===== config.mk =====
export PLATFORM = ihp-sg13g2
export DESIGN_NAME = spi_digit_scanner
export DESIGN_NICKNAME = d
export VERILOG_FILES = /design/src/rtl/spi_digit_scanner.sv
export SDC_FILE = /design/constraint.sdc
export NUM_CORES = 1
export LEC_CHECK = 0
export BUFFER_PORTS_ARGS = -buffer_cell sg13g2_buf_4
export CAP_MARGIN = 20
export CORE_MARGIN = 22
export CORE_UTILIZATION = 30
export DETAILED_ROUTE_END_ITERATION = 7
export GPL_ROUTABILITY_DRIVEN = 0
export PLACE_DENSITY = 0.55
export SETUP_SLACK_MARGIN = 0.02
export SYNTH_ARGS = -nofsm -noshare
export SYNTH_HDL_FRONTEND = slang
export SYNTH_SLANG_ARGS = --single-unit

===== constraint.sdc =====
create_clock -name clk -period 1.35 [get_ports clk]
set_input_delay 0.2025 -clock clk [delete_from_list [all_inputs] [get_ports clk]]
set_output_delay 0.2025 -clock clk [all_outputs]
set_load 0.02 [all_outputs]

===== src/rtl/spi_digit_scanner.sv =====
// Buffers SPI nibbles and time-multiplexes them onto a common-anode seven-segment bus.
// Segment and enable outputs are registered: one edge behind scan_idx and buffer state. There is no backpressure.
module spi_digit_scanner #(
    parameter int NUM_DIGITS   = 4,
    parameter int REFRESH_DIV  = 50000,
    parameter int BLANK_UNUSED = 1
) (
    input  logic                    clk,
    input  logic                    reset,
    input  logic [3:0]              data_in,
    input  logic                    data_valid_in,
    input  logic                    clear_in,
    output logic [6:0]              segments_out,
    output logic [NUM_DIGITS-1:0]   digit_en_out,
    output logic [4*NUM_DIGITS-1:0] digit_buffer_out,
    output logic [3:0]              digit_count_out
);

    localparam int PW = $clog2(REFRESH_DIV);
    localparam int SW = $clog2(NUM_DIGITS);

    logic [PW-1:0]         prescale;
    logic [SW-1:0]         scan_idx;
    logic [3:0]            cur_digit;
    logic                  blank;
    logic [6:0]            decode;
    logic [6:0]            seg_next;
    logic [NUM_DIGITS-1:0] en_next;

    always_comb begin
        cur_digit = digit_buffer_out[{scan_idx, 2'b00} +: 4];
        blank     = (BLANK_UNUSED != 0) && (4'(scan_idx) >= digit_count_out);
        case (cur_digit)
            4'h0: decode = 7'h3F;
            4'h1: decode = 7'h06;
            4'h2: decode = 7'h5B;
            4'h3: decode = 7'h4F;
            4'h4: decode = 7'h66;
            4'h5: decode = 7'h6D;
            4'h6: decode = 7'h7D;
            4'h7: decode = 7'h07;
            4'h8: decode = 7'h7F;
            4'h9: decode = 7'h6F;
            4'hA: decode = 7'h77;
            4'hB: decode = 7'h7C;
            4'hC: decode = 7'h39;
            4'hD: decode = 7'h5E;
            4'hE: decode = 7'h79;
            default: decode = 7'h71;
        endcase
        seg_next = blank ? 7'h7F : ~decode;
        en_next  = ~(NUM_DIGITS'(1) << scan_idx);
    end

    always_ff @(posedge clk) begin
        if (reset) begin
            prescale         <= '0;
            scan_idx         <= '0;
            segments_out     <= 7'h7F;
            digit_en_out     <= '1;
            digit_buffer_out <= '0;
            digit_count_out  <= '0;
        end else begin
            // Scan timing is free-running; data and clear never disturb it.
            if (prescale == PW'(REFRESH_DIV - 1)) begin
                prescale <= '0;
                scan_idx <= (scan_idx == SW'(NUM_DIGITS - 1)) ? '0 : scan_idx + 1'b1;
            end else begin
                prescale <= prescale + 1'b1;
            end
            segments_out <= seg_next;
            digit_en_out <= en_next;
            if (clear_in) begin
                digit_buffer_out <= '0;
                digit_count_out  <= '0;
            end else if (data_valid_in) begin
                digit_buffer_out <= {digit_buffer_out[4*NUM_DIGITS-5:0], data_in};
                if (digit_count_out != 4'(NUM_DIGITS))
                    digit_count_out <= digit_count_out + 1'b1;
            end
        end
    end

endmodule

==> flow_summary.toml, run 1 <==
[floorplanning]
nWellTaps = 0
placementRows = 31
die-height_um = 165
dieArea_um2 = 27100
ios = 39
die_width_um = 165
coreArea_um2 = 14100
floorplan.initialDensity_pct = 30.9

[layout]
antenna-diode-count = 0
post_layout_nonfiller_instances = 350
utilization_pct = 38.5
finish.net_count = 353
syn_to_final_growth_pct = 24.5
layout-drive-gt1-share_pct = 17.4

[critical_path]
cpMaxStageDelayCell = "mux4_1"
worstSetupStartpointType = "flop"
worstPathRequired_ns = 1.47
critical-path-max-stage-delay_ns = 0.32
setup.worst_path.class = "flop to flop"
timing.critical_path.cells = "mux4_1 > buf_1 > nor2b_1 > a21oi_1 > or2_1 > nand3_1"
cp.arrival_ns = 1.35
sort_of_element_at_the_end_of_the_critical_path = "flop"
crit_buf_inv = 1
worstPathMaxFanout = 8
critical_path.top_delay_family = "multiplexers"

[placement]
port_buffers = 38
placed_cells = 334
hpwlAfterDp_um = 5580

[sta]
drv_slew = 0
layout_worst_path_cycle_share_pct = 91.4
max_slew.worst_pin.slew_ns = 0.275
worst_clock_skew_ns = 0.00741
finalSetupViolations = 0
fmax_ghz = 0.811
rsz0062_at_grt = "false"
fanout_violations = 0
relSlewSlack_pct = 89.1
timing_hold_violations_final = 0
clock_period_minus_final_worst_setup_slack_ns = 1.23
fin_setup_tns_ns = 0

[global_routing]
global_route_wire_length_before_repair_um = 11700
vias_in_the_first_global_route = 1932
global_route.overflow_total = 0
gr_busiest_metal = "Metal2"
grt_use_total_pct = 3.91
grt_util_metal2_pct = 10.1
grt_max_degree = 9
initial_antenna_violation_count = 0
use_metal3_pct = 6.03
globalRoutemetal4Util_pct = 0

[routing]
route.detailed.wl_per_inst_um = 20.5
wirelength_routed_um = 7170
detail_route.drc_violations = 0
detailedRoute.firstIterationViolations = 99
ant_nets = 0
drt_first_pass_iters = 4
vias_per_cell = 5.05
vias = 1766

[clock_network]
cts_tree = "built"
ctsLongestPathBuffers = 2
clock_latency_ns = 0.24
cts_inserted_buffers = 9
ctsResizeCount = 0
cts_hold_repair_buffers = 0
clkSlewWorstSetupHoldPaths_ns = 0.05
numClockSinks = 49
cts.root.buffer_cell = "buf_4"
ctsHtreeMaxLevel = 3
post-cts-setup-buffer-count = 0

[worst_hold_path]
holdCritPathClass = "input pin to flop"

[synthesis]
ys_seq_area_share_pct = 55.0
synth.top_cell.area_share_pct = 55.0
syn-mean-instance-area_um2 = 18.2
post_synth_main_area_contributors = "dfrbpq_1 55%, nand2_1 5.7%, nand2b_1 4.6%, a21oi_1 4.2%, xor2_1 4.0%"
synth_comb_area_leader = "simple AND/OR/NAND/NOR gates"
ys.warnings.count = 1
postSynthCellCount = 240
post_synth_instance_area_um2 = 4370
synth_largest_area_cell = "dfrbpq_1"
yosys.area_share.xor_xnor_pct = 6.98
synth_simple_gate_area_share_pct = 24.4
synth.distinct_cells = 30
synth_mux_area_share_pct = 3.91
postSynthRegisterBits = 49
synth_compound_area_share_pct = 5.73

[pwr]
irDropWorstVdd_mv = 6.19
p_total_uw = 2690
powerDensity_nw_per_um2 = 494
power.leakage_uw = 0.559

[job]
max_cap_viol_count = 0

[outcome]
status = "complete, no violations"
metrics by stage:
| stage | setup WS [ns] | instance area [um^2] | hold slack, ns |
|---|---|---|---|
| 2_1_floorplan | 0.135 | 4710 | 0.258 |
| 3_3_place_gp | 0.147 | 5270 | 0.321 |
| 3_5_place_dp | 0.140 | 5270 | 0.321 |
| 4_1_cts | 0.121 | 5440 | 0.121 |
| 5_1_grt | 0.0237 | 5440 | 0.0997 |
| 6_report | 0.117 | 5440 | 0.124 |
sequential cells by signal, indices dropped and copies added (netlist names):
name / cells
digit_en_out: 4
digit_buffer_out: 16
scan_idx: 2
prescale: 16
segments_out: 7
digit_count_out: 4
placed cells by master (no fill, tap or decap), types with 2 or more instances in the layout:
master    synthesis  layout
a21oi_1          20      20
and2_1            3       3
buf_1             7      18
buf_2             3       2
buf_4             0      47
dfrbpq_1         49      49
inv_1             4      11
mux4_1            4       4
nand2_1          34      34
nand2b_1         22      22
nand3_1           9       9
nand4_1           7       7
nor2_1           19      19
nor2_2           10      10
nor2b_1           5       5
nor3_1            3       3
o21ai_1           5       5
or2_1             4       4
tiehi             1      49
xnor2_1           9       9
xor2_1           12      12
worst reg2reg max path, stage delays in order (launching register included):
cell	delay, ns
dfrbpq_1	0.30
mux4_1	0.33
buf_1	0.15
nor2b_1	0.13
a21oi_1	0.06
or2_1	0.11
nand3_1	0.04
synth_stat cells:
cell      number
dfrbpq_1      49
nand2_1       34
nand2b_1      22
a21oi_1       20
nor2_1        19
xor2_1        12
nor2_2        10
nand3_1        9
xnor2_1        9
buf_1          7
nand4_1        7
nor2b_1        5
o21ai_1        5
inv_1          4
mux4_1         4
or2_1          4
and2_1         3
buf_2          3
nor3_1         3
a21o_1         1
a22oi_1        1
and3_1         1
buf_16         1
buf_8          1
mux2_1         1
nand3b_1       1
nor3_2         1
nor4_2         1
or3_1          1
tiehi          1
layout make-up:
cell class,count,area [um^2]
inverter,4,21.8
clock buffer,9,131
tie,49,356
fill,914,8680
timing repair buffer,58,700
clock inverter,7,38.1
sequential,49,2400
multi-input combinational,174,1790
kinds of logic after synthesis:
| logic type | Yosys count |
|---|---|
| AO/OA/AOI/OAI | 27 |
| AND/OR/NAND/NOR | 121 |
| other | 1 |
| flip-flops | 49 |
| XOR/XNOR | 21 |
| buffers and inverters | 16 |
| multiplexers | 5 |
power breakdown:
part	total [uW]	internal [uW]	switching, uW
Sequential	1950	1940	10.6
Clock	604	261	342
Combinational	130	57.7	72.8
final timing paths:
path | startpoint | end | slack (ns) | depth (start not counted)
setup / recovery | scan_idx[0]$_SDFFE_PP0P_ | segments_out[5]$_SDFF_PP1_ | 0.12 | 6
setup reg to reg | scan_idx[0]$_SDFFE_PP0P_ | segments_out[5]$_SDFF_PP1_ | 0.12 | 6
hold reg to reg | digit_buffer_out[12]$_SDFFE_PP0P_ | digit_buffer_out[12]$_SDFFE_PP0P_ | 0.33 | 2
hold / removal | reset | scan_idx[1]$_SDFFE_PP0P_ | 0.12 | 2
routing by layer:
layer / vias up / routed length (um)
Metal1: 1001 / -
Metal2: 754 / 3930
Metal3: 11 / 3120
Metal4: 0 / 119
Metal5: - / 0
No activity file was read; power rests on OpenSTA's default activity.
==> run 2: changes to the inputs <==
--- a/config.mk
+++ b/config.mk
@@ -7,6 +7,7 @@
 export LEC_CHECK = 0
 export BUFFER_PORTS_ARGS = -buffer_cell sg13g2_buf_4
 export CAP_MARGIN = 20
+export CORE_ASPECT_RATIO = 0.7
 export CORE_MARGIN = 22
 export CORE_UTILIZATION = 30
 export DETAILED_ROUTE_END_ITERATION = 7
==> run 2 against run 1 <==
Effect of this change:
- via count is 1.8% lower
- non-clock buffer count is 3 lower
- combinational power hardly changed
==> flow_summary.toml, run 2 (synthesis gave the netlist of run 1 again) <==
[pwr]
irDropWorstVdd_mv = 3.74
net_sw_share_pct = 15.5
share_comb_of_total_power_pct = 4.3
part_of_the_power_in_registers_pct = 65.9
cell_internal_pwr_uw = 2510
switchingPower_uw = 462
share_clk_of_total_power_pct = 29.8
powerDensity_nw_per_um2 = 540
power.leakage_uw = 0.562

[routing]
vias = 1734
detailedRoute.firstIterationViolations = 43
ant_nets = 0
wirelength_routed_um = 7300
wirelength_metal2_um = 3750
drt_first_pass_iters = 4
metal3_length_um = 3530
dr_wl_metal4_um = 12
route.detailed.wl_per_inst_um = 21.0
top_layer = "Metal4"
vias_per_cell = 5.00
detail_route.drc_violations = 0

[floorplanning]
die_width_um = 188
coreArea_um2 = 14200
placementRows = 26
dieArea_um2 = 27300
nWellTaps = 0
floorplan.initialDensity_pct = 30.8
die-height_um = 145
ios = 39

[critical_path]
reg2reg_to = "segments_out[3]$_SDFF_PP1_"
cpMaxStageDelayCell = "mux4_1"
worstSetupStartpoint = "scan_idx[0]$_SDFFE_PP0P_"
worst_path_most_repeated_cell = "nand2_1"
cp.arrival_ns = 1.24
critical_path.top_delay_family = "multiplexers"
reg2regPathDepth = 6
worstPathRequired_ns = 1.39
r2r_setup_slack_ns = 0.14
timing.critical_path.cells = "mux4_1 > buf_1 > nand2_1 > o21ai_1 > nand2_1 > nand3_1"
endpoint = "segments_out[3]$_SDFF_PP1_"
timing.critical_path.depth = 6
crit_buf_inv = 1
worstSetupStartpointType = "flop"
critical-path-max-stage-delay_ns = 0.38
setup.worst_path.class = "flop to flop"
worstPathMaxFanout = 7
sort_of_element_at_the_end_of_the_critical_path = "flop"
r2r_start = "scan_idx[0]$_SDFFE_PP0P_"

[placement]
dpl_worst_slack_ns = 0.102
port_buffers = 38
hpwlAfterDp_um = 5630

[global_routing]
global_route_wire_length_before_repair_um = 11500
grt_max_degree = 9
grt_use_total_pct = 3.78
vias_in_the_first_global_route = 1866
global_route.overflow_total = 0
initial_antenna_violation_count = 0

[layout]
layout-drive-gt1-share_pct = 18.4
commonest_cells_after_routing_fill_and_taps_aside = "49 x dfrbpq_1, 49 x tiehi, 38 x buf_4"
finish.net_count = 350
syn_to_final_growth_pct = 26.1
antenna-diode-count = 0
registers_with_the_most_flip_flops = "digit_buffer_out x16, prescale x16, segments_out x7"

[clock_network]
ctsLongestPathBuffers = 2
cts_inserted_buffers = 9
cts.root.buffer_cell = "buf_8"
cts_tree = "built"
numClockSinks = 49
clock_latency_ns = 0.18
cts_hold_repair_buffers = 0
ctsHtreeMaxLevel = 3
clkSlewWorstSetupHoldPaths_ns = 0.03

[sta]
fmax_ghz = 0.830
setup_ws_ns = 0.145
clock_period_minus_final_worst_setup_slack_ns = 1.21
max_slew.worst_pin.slew_ns = 0.206
fanout_violations = 0
timing_hold_violations_final = 0
drv_slew = 0
rsz0062_at_grt = "false"
fin_setup_tns_ns = 0
layout_worst_path_cycle_share_pct = 89.3
relSlewSlack_pct = 91.8
finalSetupViolations = 0
worst_clock_skew_ns = 0.00336

[outcome]
status = "complete, no violations"

[job]
max_cap_viol_count = 0

[worst_hold_path]
holdCritPathClass = "input pin to flop"
-- run 2: cell count changes in the layout (fill, tap and decap cells not counted), sizes merged --
| cell | previous run | this run |
|---|---|---|
| buf | 67 | 64 |
-- run 2: final cells by class --
| class | count | area, um^2 |
|---|---|---|
| repair buffers | 55 | 682 |
| multi-input cells | 174 | 1790 |
| fillers | 907 | 8650 |
| clock inverters | 7 | 38.1 |
| inverters | 4 | 21.8 |
| clock buffers | 9 | 212 |
| tie cells | 49 | 356 |
| flip-flops and latches | 49 | 2400 |
-- run 2: power groups by stage --
stage	clock, uW	sequential, uW	combinational (uW)
2_1_floorplan	0	1980	81.6
4_1_cts	915	1960	128
5_1_grt	967	1960	143
3_3_place_gp	0	1980	128
6_report	886	1960	128
3_5_place_dp	0	1980	128
-- run 2: per-layer routing --
layer	global-route usage [%]	vias up
Metal1	-	993
Metal2	8.18	735
Metal3	7.02	6
Metal4	0	0
Metal5	0	-
-- run 2: timing repair --
action / in CTS / in global routing
hold endpoints to repair: 0 / 0
setup endpoints to repair: 0 / 4
setup buffers: 0 / 1
gates resized for setup: 0 / 1
-- run 2: worst min-delay path by stage --
stage	start	endpoint	slack (ns)	depth (start not counted)
finish	reset	scan_idx[1]$_SDFFE_PP0P_	0.19	2
global route	data_in[1]	digit_buffer_out[1]$_SDFFE_PP0P_	0.18	3
CTS	reset	scan_idx[1]$_SDFFE_PP0P_	0.18	2
detailed placement	digit_buffer_out[12]$_SDFFE_PP0P_	digit_buffer_out[12]$_SDFFE_PP0P_	0.32	2
global placement	prescale[0]$_SDFF_PP0_	prescale[0]$_SDFF_PP0_	0.30	1
floorplan	reset	prescale[3]$_SDFF_PP0_	0.26	1
-- run 2: per-stage QoR --
stage	power (uW)	instance area [um^2]	hold WS (ns)	instances	utilization, %
6_report	2980	5500	0.193	347	38.9
5_1_grt	3070	5500	0.181	347	38.9
4_1_cts	3000	5490	0.180	346	38.8
3_5_place_dp	2110	5240	0.318	330	37.0
3_3_place_gp	2110	5240	0.303	330	37.0
2_1_floorplan	2070	4710	0.258	288	-
